**src/rtl/mips_stage_exmem_pkg.sv**
```systemverilog
// Shared types for the EX->MEM boundary: memory control bundle, fault codes,
// buffer occupancy encodings and the stored entry layout.
package mips_stage_exmem_pkg;

  typedef logic [31:0] mips_word_t;

  typedef enum logic [1:0] {
    BE_NONE = 2'd0,
    BE_BYTE = 2'd1,
    BE_HALF = 2'd2,
    BE_WORD = 2'd3
  } byte_enable_t;

  typedef struct packed {
    byte_enable_t byte_enable;
    logic         byte_extend;
    logic         write_enable;
  } mem_control_t;

  typedef struct packed {
    logic clk;
    logic reset;
  } ctrl_t;

  localparam int DEST_W  = 5;
  localparam int FAULT_W = 2;

  localparam logic [FAULT_W-1:0] FAULT_NONE       = 2'd0;
  localparam logic [FAULT_W-1:0] FAULT_MISALIGNED = 2'd1;
  localparam logic [FAULT_W-1:0] FAULT_RANGE      = 2'd2;

  // Occupancy encodings as {main_valid, skid_valid}
  localparam logic [1:0] ST_EMPTY = 2'b00;
  localparam logic [1:0] ST_ONE   = 2'b10;
  localparam logic [1:0] ST_FULL  = 2'b11;

  // Address travels separately because its width depends on the memory depth.
  typedef struct packed {
    mips_word_t          data;
    mem_control_t        control;
    logic [DEST_W-1:0]   dest;
    logic                regwrite;
    logic [FAULT_W-1:0]  fault;
  } entry_t;

  function automatic int util_math_log2(input int value);
    int r;
    r = 0;
    for (int i = 0; i < 31; i++) begin
      if ((1 << i) < value) r = i + 1;
    end
    return r;
  endfunction

  function automatic entry_t entry_pack(input mips_word_t data,
                                        input mem_control_t control,
                                        input logic [DEST_W-1:0] dest,
                                        input logic regwrite,
                                        input logic [FAULT_W-1:0] fault);
    entry_t e;
    e.data     = data;
    e.control  = control;
    e.dest     = dest;
    e.regwrite = regwrite;
    e.fault    = fault;
    return e;
  endfunction

endpackage

```
**src/rtl/mips_stage_exmem_qualify.sv**
```systemverilog
// Combinational access qualification: detects misaligned / out-of-range accesses
// and neutralises the memory control and writeback of faulted accesses.
module mips_stage_exmem_qualify
  import mips_stage_exmem_pkg::*;
#(
  parameter int ADDR_W = 6
) (
  input  logic [1:0]         addr_lo_i,
  input  logic [31:ADDR_W+2] addr_hi_i,
  input  mem_control_t       control_i,
  input  logic               regwrite_i,
  output logic [FAULT_W-1:0] fault_o,
  output mem_control_t       control_o,
  output logic               regwrite_o
);

  logic misaligned;
  logic out_of_range;

  always_comb begin
    misaligned   = 1'b0;
    out_of_range = 1'b0;
    unique case (control_i.byte_enable)
      BE_HALF: misaligned = addr_lo_i[0];
      BE_WORD: misaligned = |addr_lo_i;
      default: misaligned = 1'b0;
    endcase
    // A disabled access touches no memory, so it cannot be out of range.
    if (control_i.byte_enable != BE_NONE) out_of_range = |addr_hi_i;
  end

  always_comb begin
    fault_o    = FAULT_NONE;
    control_o  = control_i;
    regwrite_o = regwrite_i;
    if (misaligned) fault_o = FAULT_MISALIGNED;
    else if (out_of_range) fault_o = FAULT_RANGE;
    if (fault_o != FAULT_NONE) begin
      control_o.byte_enable  = BE_NONE;
      control_o.write_enable = 1'b0;
      regwrite_o             = 1'b0;
    end
  end

endmodule

```
**src/rtl/mips_stage_exmem_buffer.sv**
```systemverilog
// EX->MEM pipeline register built as a two-entry skid buffer; qualifies each
// access on entry and keeps a saturating count of faulted accepts.
//
// state     | meaning
// ST_EMPTY  | no entry held, out_valid low
// ST_ONE    | head in main register, skid free, in_ready high
// ST_FULL   | head in main, overflow in skid, in_ready low
module mips_stage_exmem_buffer
  import mips_stage_exmem_pkg::*;
#(
  parameter int ADDR_L = 64,
  parameter int ADDR_W = util_math_log2(ADDR_L),
  parameter int CNT_W  = 16
) (
  input  ctrl_t              ctrl_i,
  input  logic               flush_i,
  input  logic               in_valid_i,
  output logic               in_ready_o,
  input  logic [31:0]        in_addr_i,
  input  mips_word_t         in_data_i,
  input  mem_control_t       in_control_i,
  input  logic [DEST_W-1:0]  in_dest_i,
  input  logic               in_regwrite_i,
  output logic               out_valid_o,
  input  logic               out_ready_i,
  output logic [ADDR_W+1:0]  out_addr_o,
  output mips_word_t         out_data_o,
  output mem_control_t       out_control_o,
  output logic [DEST_W-1:0]  out_dest_o,
  output logic               out_regwrite_o,
  output logic [FAULT_W-1:0] out_fault_o,
  output logic [CNT_W-1:0]   fault_count_o
);

  logic clk;
  logic rst;
  assign clk = ctrl_i.clk;
  assign rst = ctrl_i.reset;

  logic               main_v_q, main_v_d;
  logic               skid_v_q, skid_v_d;
  entry_t             main_e_q, main_e_d;
  entry_t             skid_e_q, skid_e_d;
  logic [ADDR_W+1:0]  main_a_q, main_a_d;
  logic [ADDR_W+1:0]  skid_a_q, skid_a_d;
  logic [CNT_W-1:0]   cnt_q, cnt_d;

  logic [FAULT_W-1:0] q_fault;
  mem_control_t       q_control;
  logic               q_regwrite;
  entry_t             new_e;
  logic [ADDR_W+1:0]  new_a;
  logic               accept;
  logic               pop;

  mips_stage_exmem_qualify #(
    .ADDR_W (ADDR_W)
  ) u_qualify (
    .addr_lo_i  (in_addr_i[1:0]),
    .addr_hi_i  (in_addr_i[31:ADDR_W+2]),
    .control_i  (in_control_i),
    .regwrite_i (in_regwrite_i),
    .fault_o    (q_fault),
    .control_o  (q_control),
    .regwrite_o (q_regwrite)
  );

  // Ready depends only on registered occupancy, never on out_ready.
  assign in_ready_o = !skid_v_q;
  assign accept     = in_valid_i && in_ready_o;
  assign pop        = main_v_q && out_ready_i;

  assign new_e = entry_pack(in_data_i, q_control, in_dest_i, q_regwrite, q_fault);
  assign new_a = in_addr_i[ADDR_W+1:0];

  always_comb begin
    main_v_d = main_v_q;
    skid_v_d = skid_v_q;
    main_e_d = main_e_q;
    skid_e_d = skid_e_q;
    main_a_d = main_a_q;
    skid_a_d = skid_a_q;
    case ({main_v_q, skid_v_q})
      ST_EMPTY: begin
        if (accept) begin
          main_v_d = 1'b1;
          main_e_d = new_e;
          main_a_d = new_a;
        end
      end
      ST_ONE: begin
        if (accept && pop) begin
          main_e_d = new_e;
          main_a_d = new_a;
        end else if (accept) begin
          skid_v_d = 1'b1;
          skid_e_d = new_e;
          skid_a_d = new_a;
        end else if (pop) begin
          main_v_d = 1'b0;
        end
      end
      ST_FULL: begin
        if (pop) begin
          main_e_d = skid_e_q;
          main_a_d = skid_a_q;
          skid_v_d = 1'b0;
        end
      end
      default: begin
        main_v_d = 1'b0;
        skid_v_d = 1'b0;
      end
    endcase
    if (flush_i) begin
      main_v_d = 1'b0;
      skid_v_d = 1'b0;
    end
  end

  // A flushed accept never reaches MEM, so it is not counted either.
  always_comb begin
    cnt_d = cnt_q;
    if (accept && !flush_i && (new_e.fault != FAULT_NONE) && (cnt_q != '1)) begin
      cnt_d = cnt_q + CNT_W'(1);
    end
  end

  always_ff @(posedge clk) begin
    if (rst) begin
      main_v_q <= 1'b0;
      skid_v_q <= 1'b0;
      main_e_q <= '0;
      skid_e_q <= '0;
      main_a_q <= '0;
      skid_a_q <= '0;
      cnt_q    <= '0;
    end else begin
      main_v_q <= main_v_d;
      skid_v_q <= skid_v_d;
      main_e_q <= main_e_d;
      skid_e_q <= skid_e_d;
      main_a_q <= main_a_d;
      skid_a_q <= skid_a_d;
      cnt_q    <= cnt_d;
    end
  end

  assign out_valid_o    = main_v_q;
  assign out_addr_o     = main_a_q;
  assign out_data_o     = main_e_q.data;
  assign out_control_o  = main_e_q.control;
  assign out_dest_o     = main_e_q.dest;
  assign out_regwrite_o = main_e_q.regwrite;
  assign out_fault_o    = main_e_q.fault;
  assign fault_count_o  = cnt_q;

endmodule

```
**config.mk**
```make
export PLATFORM = ihp-sg13g2
export DESIGN_NAME = mips_stage_exmem_buffer
export DESIGN_NICKNAME = d
export VERILOG_FILES = /design/src/rtl/mips_stage_exmem_pkg.sv /design/src/rtl/mips_stage_exmem_qualify.sv /design/src/rtl/mips_stage_exmem_buffer.sv
export SDC_FILE = /design/constraint.sdc
export NUM_CORES = 1
export LEC_CHECK = 0
export BUFFER_PORTS_ARGS = -buffer_cell sg13g2_buf_2
export CAP_MARGIN = 20
export CORE_UTILIZATION = 34
export CTS_CLUSTER_DIAMETER = 80
export DETAILED_ROUTE_END_ITERATION = 16
export PLACE_DENSITY = 0.53
export SLEW_MARGIN = 30
export SYNTH_ARGS = -nofsm -noshare
export SYNTH_HDL_FRONTEND = slang
export SYNTH_HIERARCHICAL = 1
export SYNTH_SLANG_ARGS = --single-unit
```
**constraint.sdc**
```tcl
create_clock -name ctrl_i -period 1.81 [get_ports ctrl_i]
set_input_delay 0.0905 -clock ctrl_i [delete_from_list [all_inputs] [get_ports ctrl_i]]
set_output_delay 0.0905 -clock ctrl_i [all_outputs]
set_load 0.01 [all_outputs]
```
Word level (Yosys, flattened, before mapping)
Index checks and enable logic that the tools add are counted.
- add/subtract/negate cells: 1
- multiply operators: 0
- div/mod/pow operators: 0
- magnitude comparators: 0
- equality and inequality tests: 12
- shifts and indexed selects: 0
- muxes and demuxes: 22
- bitwise gates (word level): 3
- reductions and logical operators: 19
- operators with widths (kind ; count):
    $mux 44 ; 3
    $pmux 44 s3 ; 1
    $mux 8 ; 3
    $pmux 8 s3 ; 1
    $reduce_or 24->1 ; 1
    $add 16x1->16 const B ; 1
    $ne 16x16->1 const B ; 1
    $ne 2x2->1 const B ; 7
    $eq 2x2->1 const B ; 4
    $mux 1 ; 8
    $reduce_and 4->1 ; 2
    $logic_and 1x1->1 ; 6
    $mux 2 ; 3
    $pmux 1 s3 ; 2
    $reduce_and 5->1 ; 1
    $reduce_bool 2->1 ; 2
    $reduce_or 2->1 ; 2
    $not 1->1 ; 3
    $reduce_and 3->1 ; 1
    $reduce_bool 3->1 ; 1
    $logic_not 1->1 ; 2
    $logic_not 2->1 ; 1
    $pmux 1 s2 ; 1
- bits in registers: 122
- latch bits: 0
- bits in writable memories: 0
- memory bits (read-only): 0
- input bits: 79
- output and inout port bits: 70
- logic and storage cells: 76
- memories: 0

Depth between registers and ports, before layout
Gate-level depths: netlist (run 1).
- depth after elaboration: 8
- depth in mapped cells: 9
- depth with buffers taken out: 8

By module
The synthesis (run 1) kept the hierarchy.
- modules (own cells, without submodules) (module ; times used ; cells an instance ; area each (um^2) ; sequential area each (um^2)):
    mips_stage_exmem_buffer ; 1 ; 634 ; 10790.2 ; 5976.6
    mips_stage_exmem_qualify ; 1 ; 23 ; 259.5 ; 0.0

Least setup slack after synthesis (run 1)
No wires, ideal clock.
- path type: input-to-reg
- start: input port in_addr_i[8]
- end: register cnt_q[5] (netlist: fault_count_o[5])
- library setup time: 118 ps
- data arrival time: 1152 ps
- required time: 1692 ps
- slack: 539 ps
- cell stages on the path: 9
- path buffers: 1
- path through: nor4_2 -> and4_1 -> a21oi_1 -> and2_1 -> nor2_1 -> or4_1 -> buf_4 -> nor3_1 -> mux2_1
- longest elaborated chain between the ends: 7
- ends and longest elaborated chain (element ; line ; text):
    from (decl) ; mips_stage_exmem_buffer.sv:19 ; input logic [31:0] in_addr_i,
    $reduce_or 24->1 ; mips_stage_exmem_qualify.sv:29 ; if (control_i.byte_enable != BE_NONE) out_of_range = |addr_hi_i;
    $mux 1 ; mips_stage_exmem_qualify.sv:29 ;
    $mux 2 ; mips_stage_exmem_qualify.sv:37 ; else if (out_of_range) fault_o = FAULT_RANGE;
    $mux 2 ; mips_stage_exmem_qualify.sv:36 ; if (misaligned) fault_o = FAULT_MISALIGNED;
    net q_fault[1] ; mips_stage_exmem_buffer.sv:48 ; logic [FAULT_W-1:0] q_fault;
    $reduce_bool 2->1 ; mips_stage_exmem_buffer.sv:124 ; if (accept && !flush_i && (new_e.fault != FAULT_NONE) && (cnt_q != '1)) begin
    $logic_and 1x1->1 (2 in a row) ; mips_stage_exmem_buffer.sv:124 ;
    to (signal assigned) ; mips_stage_exmem_buffer.sv:145 ; cnt_q <= cnt_d;
    to (decl) ; mips_stage_exmem_buffer.sv:46 ; logic [CNT_W-1:0] cnt_q, cnt_d;
The timed path passes the listed nets, and every way through them passes these cells.
A chain may end at the register's enable or synchronous reset.

Worst setup path in the final report (run 1)
- start: input port in_addr_i[1]
- end: register cnt_q[10] (netlist: fault_count_o[10])
- longest elaborated chain between the ends: 6
- ends and longest elaborated chain (element ; line ; text):
    $reduce_or 2->1 ; mips_stage_exmem_qualify.sv:25 ; BE_WORD: misaligned = |addr_lo_i;
    $pmux 1 s2 ; mips_stage_exmem_qualify.sv:23 ; unique case (control_i.byte_enable)
    $mux 2 ; mips_stage_exmem_qualify.sv:36 ;
    net q_fault[0] ; mips_stage_exmem_buffer.sv:48 ;
    $reduce_bool 2->1 ; mips_stage_exmem_buffer.sv:124 ;
    $logic_and 1x1->1 (2 in a row) ; mips_stage_exmem_buffer.sv:124 ;
The timed path passes the listed nets, and every way through them passes these cells.

==> results.toml, run 1 <==
[synth]
syn_area_um2 = 11000
synth_top_area_cell = "dfrbpq_1"
synth.ff_latch_count = 122
syn_avg_cell_area_um2 = 16.8
synth_seq_area_share = 0.541
netlist.area_leader.share = 0.541
synth_cells = 657
ys.flop_type = "dfrbpq_1"
synth_area_leaders = "dfrbpq_1 54%, mux2_1 9.7%, nor2_1 7.9%"
yosysWarnings = 4
ys_types = 27

[floorplanning]
fp.dieW_um = 215
row_count = 47
fp.dieArea_um2 = 46300
start_util = 0.346
io_pins = 149
fp.coreArea_um2 = 32000
tapCellCount = 0
die_height_um = 215

[grt]
antenna_found_initial = 0
grt_pass1_vias = 6063
grt_max_degree = 17
grt_pass1_wl_mm = 39.6
grt_usage = 0.0781
overflow = 0

[outcome]
violations = "hold timing, fanout limit"
status = "finished with violations"

[place]
hpwl_mm = 17.2
place_inst = 920
place_congestion = 0.571
io_buffers = 147

[drt]
ant_nets = 0
drtIter0Drc = 247
wl_per_cell_um = 23.3
firstDrtPassIters = 4
drc = 0
wirelength_mm = 25.6
via_per_inst = 5.04
vias = 5540

[sta]
max_slew_margin = 0.845
fin_crit_ns = 1.53
fanout_violations = 1
whs_ns = -0.0613
tightest_slew_ns = 0.388
finClkSkew_ns = 0.00434
rsz0062_at_grt = "false"
finalSetupViolations = 0
slew_violations = 0
hold_viol_final = 114
finalCritPeriodShare = 0.847
fmax_mhz = 652
setup_tns_ns = 0

[cts]
holdBufCountCts = 52
cts_setup_buffers = 0
cts.clk_slew.worst_paths_ns = 0.02
cts_tree = "done"
clk_latency_ns = 0.37
post_cts_resized = 0

[worst_setup_path]
criticalPathCategory = "input pin to register"
critPathLaunchType = "input pin"
worstPathRequired_ns = 2.06
critPathMostFrequentCell = "buf_2"
crit_arrival_ns = 1.78
reg2reg_from = "skid_v_q$_SDFFE_PP0P_"
path_delay_family = "buffers and inverters"
critPathCaptureType = "register"
crit_start = "in_addr_i[1]"
crit_chain = "dlygate4sd3_1 > buf_2 > a21oi_1 > nand2b_1 > inv_1 > nor2_1 > or4_1 > buf_2 > nor4_2 > mux2_1"
slowest_stage = "dlygate4sd3_1"
path_buf_inv = 4
crit_fanout = 8
max_stage_delay_ns = 0.36

[cells_and_area]
n_antenna_cell = 0
fillers = 1781
final_common_cell = "buf_2"
drive_above_1_share = 0.241
final_cells = 1099
area_growth_pct = 59.3
fin_nets = 1151
layout_common_cells = "152 x buf_2, 122 x dfrbpq_1, 122 x tiehi"

[power_and_ir_drop]
power_leakage_nw = 1040
p_per_area_nw_per_um2 = 800
peakVddDrop_v = 0.00708
power_mw = 14.1

[worst_hold_path]
hp-class = "clock port to register"
worstHoldStart = "ctrl_i[0]"

[flow_run]
maxCapViolations = 0
## power breakdown
group / switching (mW) / total (mW) / internal, mW
Sequential: 0.170 / 4.63 / 4.46
Combinational: 0.532 / 0.992 / 0.460
Clock: 2.35 / 8.45 / 6.10
Total: 3.06 / 14.1 / 11.0
## cells by family after synthesis
logic type	share of synthesized area
other	0.000657
and+or+nand+nor	0.259
AOI/OAI and AO/OA	0.0581
buffers and inverters	0.0447
DFF	0.541
muxes	0.0969
## state kept, by name, indices dropped and copies added, names as in the netlist, 2 cells and up
name,flops
out_control_o,4
skid_a_q,8
out_data_o,32
skid_e_q,44
fault_count_o,16
out_dest_o,5
out_fault_o,2
out_addr_o,8
## per-layer routing
layer	vias up	track usage	share of wire	wire length [um]
Metal1	3062	-	-	-
Metal2	2423	0.179	0.51	13100
Metal3	55	0.137	0.48	12200
Metal4	0	0	0.013	334
Metal5	-	0	0	0
## cell usage after synthesis, drive strengths merged, types with 4 or more instances
master  count
nand3       4
and2        6
nor2      121
nor2b       4
nor3       65
nand2     111
nor4       12
inv        14
nand2b      4
mux2       59
and3        4
buf        50
a21oi      63
dfrbpq    122
## metrics by stage
stage | setup slack [ns] | area [um2] | util
finish | 0.277 | 17600 | 0.550
global route | 0.198 | 17600 | 0.550
CTS | 0.302 | 17600 | 0.550
detailed placement | 0.254 | 13200 | 0.413
global placement | 0.296 | 13200 | 0.413
floorplan | 0.281 | 11900 | -
## path summary, 6_finish.rpt
kind                                     to  depth (start not counted)  slack, ns
max reg2reg  fault_count_o[10]$_SDFFE_PP0P_                          5       0.37
min           fault_count_o[1]$_SDFFE_PP0P_                          6      -0.06
min reg2reg       skid_e_q[20]$_SDFFE_PP0P_                          2       0.29
max          fault_count_o[10]$_SDFFE_PP0P_                         10       0.28
## tightest hold or removal path, cell delays in order
cell,delay [ns]
buf_8,0.05
buf_8,0.06
buf_8,0.06
inv_1,0.03
o21ai_1,0.03
a21oi_1,0.03
## area by class of cell
type | instances | area (um2) | share of cell area
clock inverters | 10 | 56.2 | 0.00320
tie cells | 122 | 885 | 0.0503
inverters | 13 | 70.8 | 0.00402
flip-flops and latches | 122 | 5980 | 0.340
repair buffers | 244 | 2560 | 0.145
multi-input cells | 470 | 4570 | 0.260
clock buffers | 118 | 3490 | 0.198
Power figures use the tool's default switching activity.
==> run 2, diff against run 1 <==
--- a/config.mk
+++ b/config.mk
@@ -10,7 +10,7 @@
 export CORE_UTILIZATION = 34
 export CTS_CLUSTER_DIAMETER = 80
 export DETAILED_ROUTE_END_ITERATION = 16
-export PLACE_DENSITY = 0.53
+export PLACE_DENSITY = 0.55
 export SLEW_MARGIN = 30
 export SYNTH_ARGS = -nofsm -noshare
 export SYNTH_HDL_FRONTEND = slang
==> constraint.sdc (replaced) <==
create_clock -name ctrl_i -period 1.2 [get_ports ctrl_i]
set_input_delay 0.06 -clock ctrl_i [delete_from_list [all_inputs] [get_ports ctrl_i]]
set_output_delay 0.06 -clock ctrl_i [all_outputs]
set_load 0.01 [all_outputs]
==> results.toml, run 2 (synthesis gave the netlist of run 1 again) <==
[outcome]
status = "finished with violations"
violations = "hold timing, fanout limit"

[sta]
tightest_slew_ns = 0.345
whs_ns = -0.0620
fanout_violations = 1
slew_violations = 0
finalCritPeriodShare = 0.936
setup_tns_ns = 0
fin_crit_ns = 1.12
finClkSkew_ns = 0.00366
hold_viol_final = 114
max_slew_margin = 0.862
fmax_mhz = 890
finalSetupViolations = 0

[worst_hold_path]
worstHoldStart = "ctrl_i[0]"
hp-class = "clock port to register"
min_path_cells = 6
holdPathEnd = "fault_count_o[0]$_SDFFE_PP0P_"

[worst_setup_path]
critPathLaunchType = "register"
criticalPathCategory = "register to register"
crit_fanout = 7
reg2reg_from = "skid_v_q$_SDFFE_PP0P_"
critPathCaptureType = "register"
r2r-end = "fault_count_o[10]$_SDFFE_PP0P_"
worstPathRequired_ns = 1.44
reg2reg_slack_ns = 0.08
reg2reg_depth = 5
crit_start = "skid_v_q$_SDFFE_PP0P_"
crit_arrival_ns = 1.37

[cells_and_area]
top_register = "skid_e_q"
utilization = 0.564
final_common_cell = "buf_2"
fin_nets = 1181
largest_reg_flops = 44
area_growth_pct = 63.2
drive_above_1_share = 0.264
finalInstanceArea_um2 = 18000
layout_common_cells = "168 x buf_2, 122 x tiehi, 120 x dfrbpq_1"
n_antenna_cell = 0

[power_and_ir_drop]
p_per_area_nw_per_um2 = 1180
peakVddDrop_v = 0.0481
power_leakage_nw = 1020

[drt]
vias = 5523
via_per_inst = 4.88
firstDrtPassIters = 4
drc = 0
wl_per_cell_um = 22.3
wirelength_mm = 25.3
wl_metal4_um = 163
ant_nets = 0
highest_layer = "Metal4"
drtIter0Drc = 208
wl_metal3_mm = 11.5
drt-metal2-wl_mm = 13.6

[grt]
grt_pass1_wl_mm = 39.0
grt_usage = 0.0766
grt_max_degree = 17
grt_pass1_vias = 6029
antenna_found_initial = 0
overflow = 0

[place]
hpwl_mm = 17.2
dpl_cell_area_um2 = 13600
place_congestion = 0.590
io_buffers = 147

[floorplanning]
fp.dieW_um = 215
row_count = 47
die_height_um = 215
tapCellCount = 0
io_pins = 149
start_util = 0.346
fp.dieArea_um2 = 46300
fp.coreArea_um2 = 32000

[cts]
cts_tree = "done"
clk_latency_ns = 0.37
cts.clk_slew.worst_paths_ns = 0.02

[flow_run]
maxCapViolations = 0
-- run 2: worst max path at each step --
stage	endpoint	slack [ns]	cells after the start
after floorplan	out_addr_o[4]$_SDFFE_PP0P_	0.007	4
after global placement	fault_count_o[10]$_SDFFE_PP0P_	-0.04	10
after detailed placement	fault_count_o[7]$_SDFFE_PP0P_	-0.07	12
after CTS	fault_count_o[10]$_SDFFE_PP0P_	0.02	10
after global routing	fault_count_o[10]$_SDFFE_PP0P_	-0.006	5
final	fault_count_o[10]$_SDFFE_PP0P_	0.08	5
-- run 2: report_power, final --
part / internal [mW] / switching [mW]
clock network: 9.22 / 3.59
logic: 0.765 / 0.809
registers: 6.73 / 0.239
total: 16.7 / 4.63
-- run 2: area by class of cell --
type	count	area [um2]
Sequential cell	122	5980
Fill cell	1798	13900
Timing Repair Buffer	274	2940
Multi-Input combinational cell	470	4600
Clock inverter	10	56.2
Tie cell	122	885
Clock buffer	120	3500
Inverter	13	70.8
-- run 2: routing by layer --
| layer | up-vias | global-route usage |
|---|---|---|
| Metal1 | 3110 | - |
| Metal2 | 2387 | 0.182 |
| Metal3 | 26 | 0.130 |
| Metal4 | 0 | 0 |
| Metal5 | - | 0 |
-- run 2: metrics by stage --
step	worst slack, ns	cells	total power [mW]
floorplan	0.00693	778	8.65
global placement	-0.0386	948	8.91
detailed placement	-0.0702	948	8.92
CTS	0.0211	1129	21.5
global route	-0.00637	1131	22.3
finish	0.0769	1131	21.3
-- run 2: timing repair --
| action | CTS | global route |
|---|---|---|
| setup buffers | 0 | 3 |
| endpoints found under the setup margin | 0 | 82 |
| hold endpoints to repair | 97 | 0 |
| resized for setup | 0 | 9 |
| hold buffers | 52 | 0 |
-- run 2: critical path, stage by stage (launching register included) --
cell and delay, ns:
dfrbpq_2 0.19, nand2b_2 0.11, or4_1 0.24, buf_8 0.10, nor4_2 0.17, mux2_1 0.19
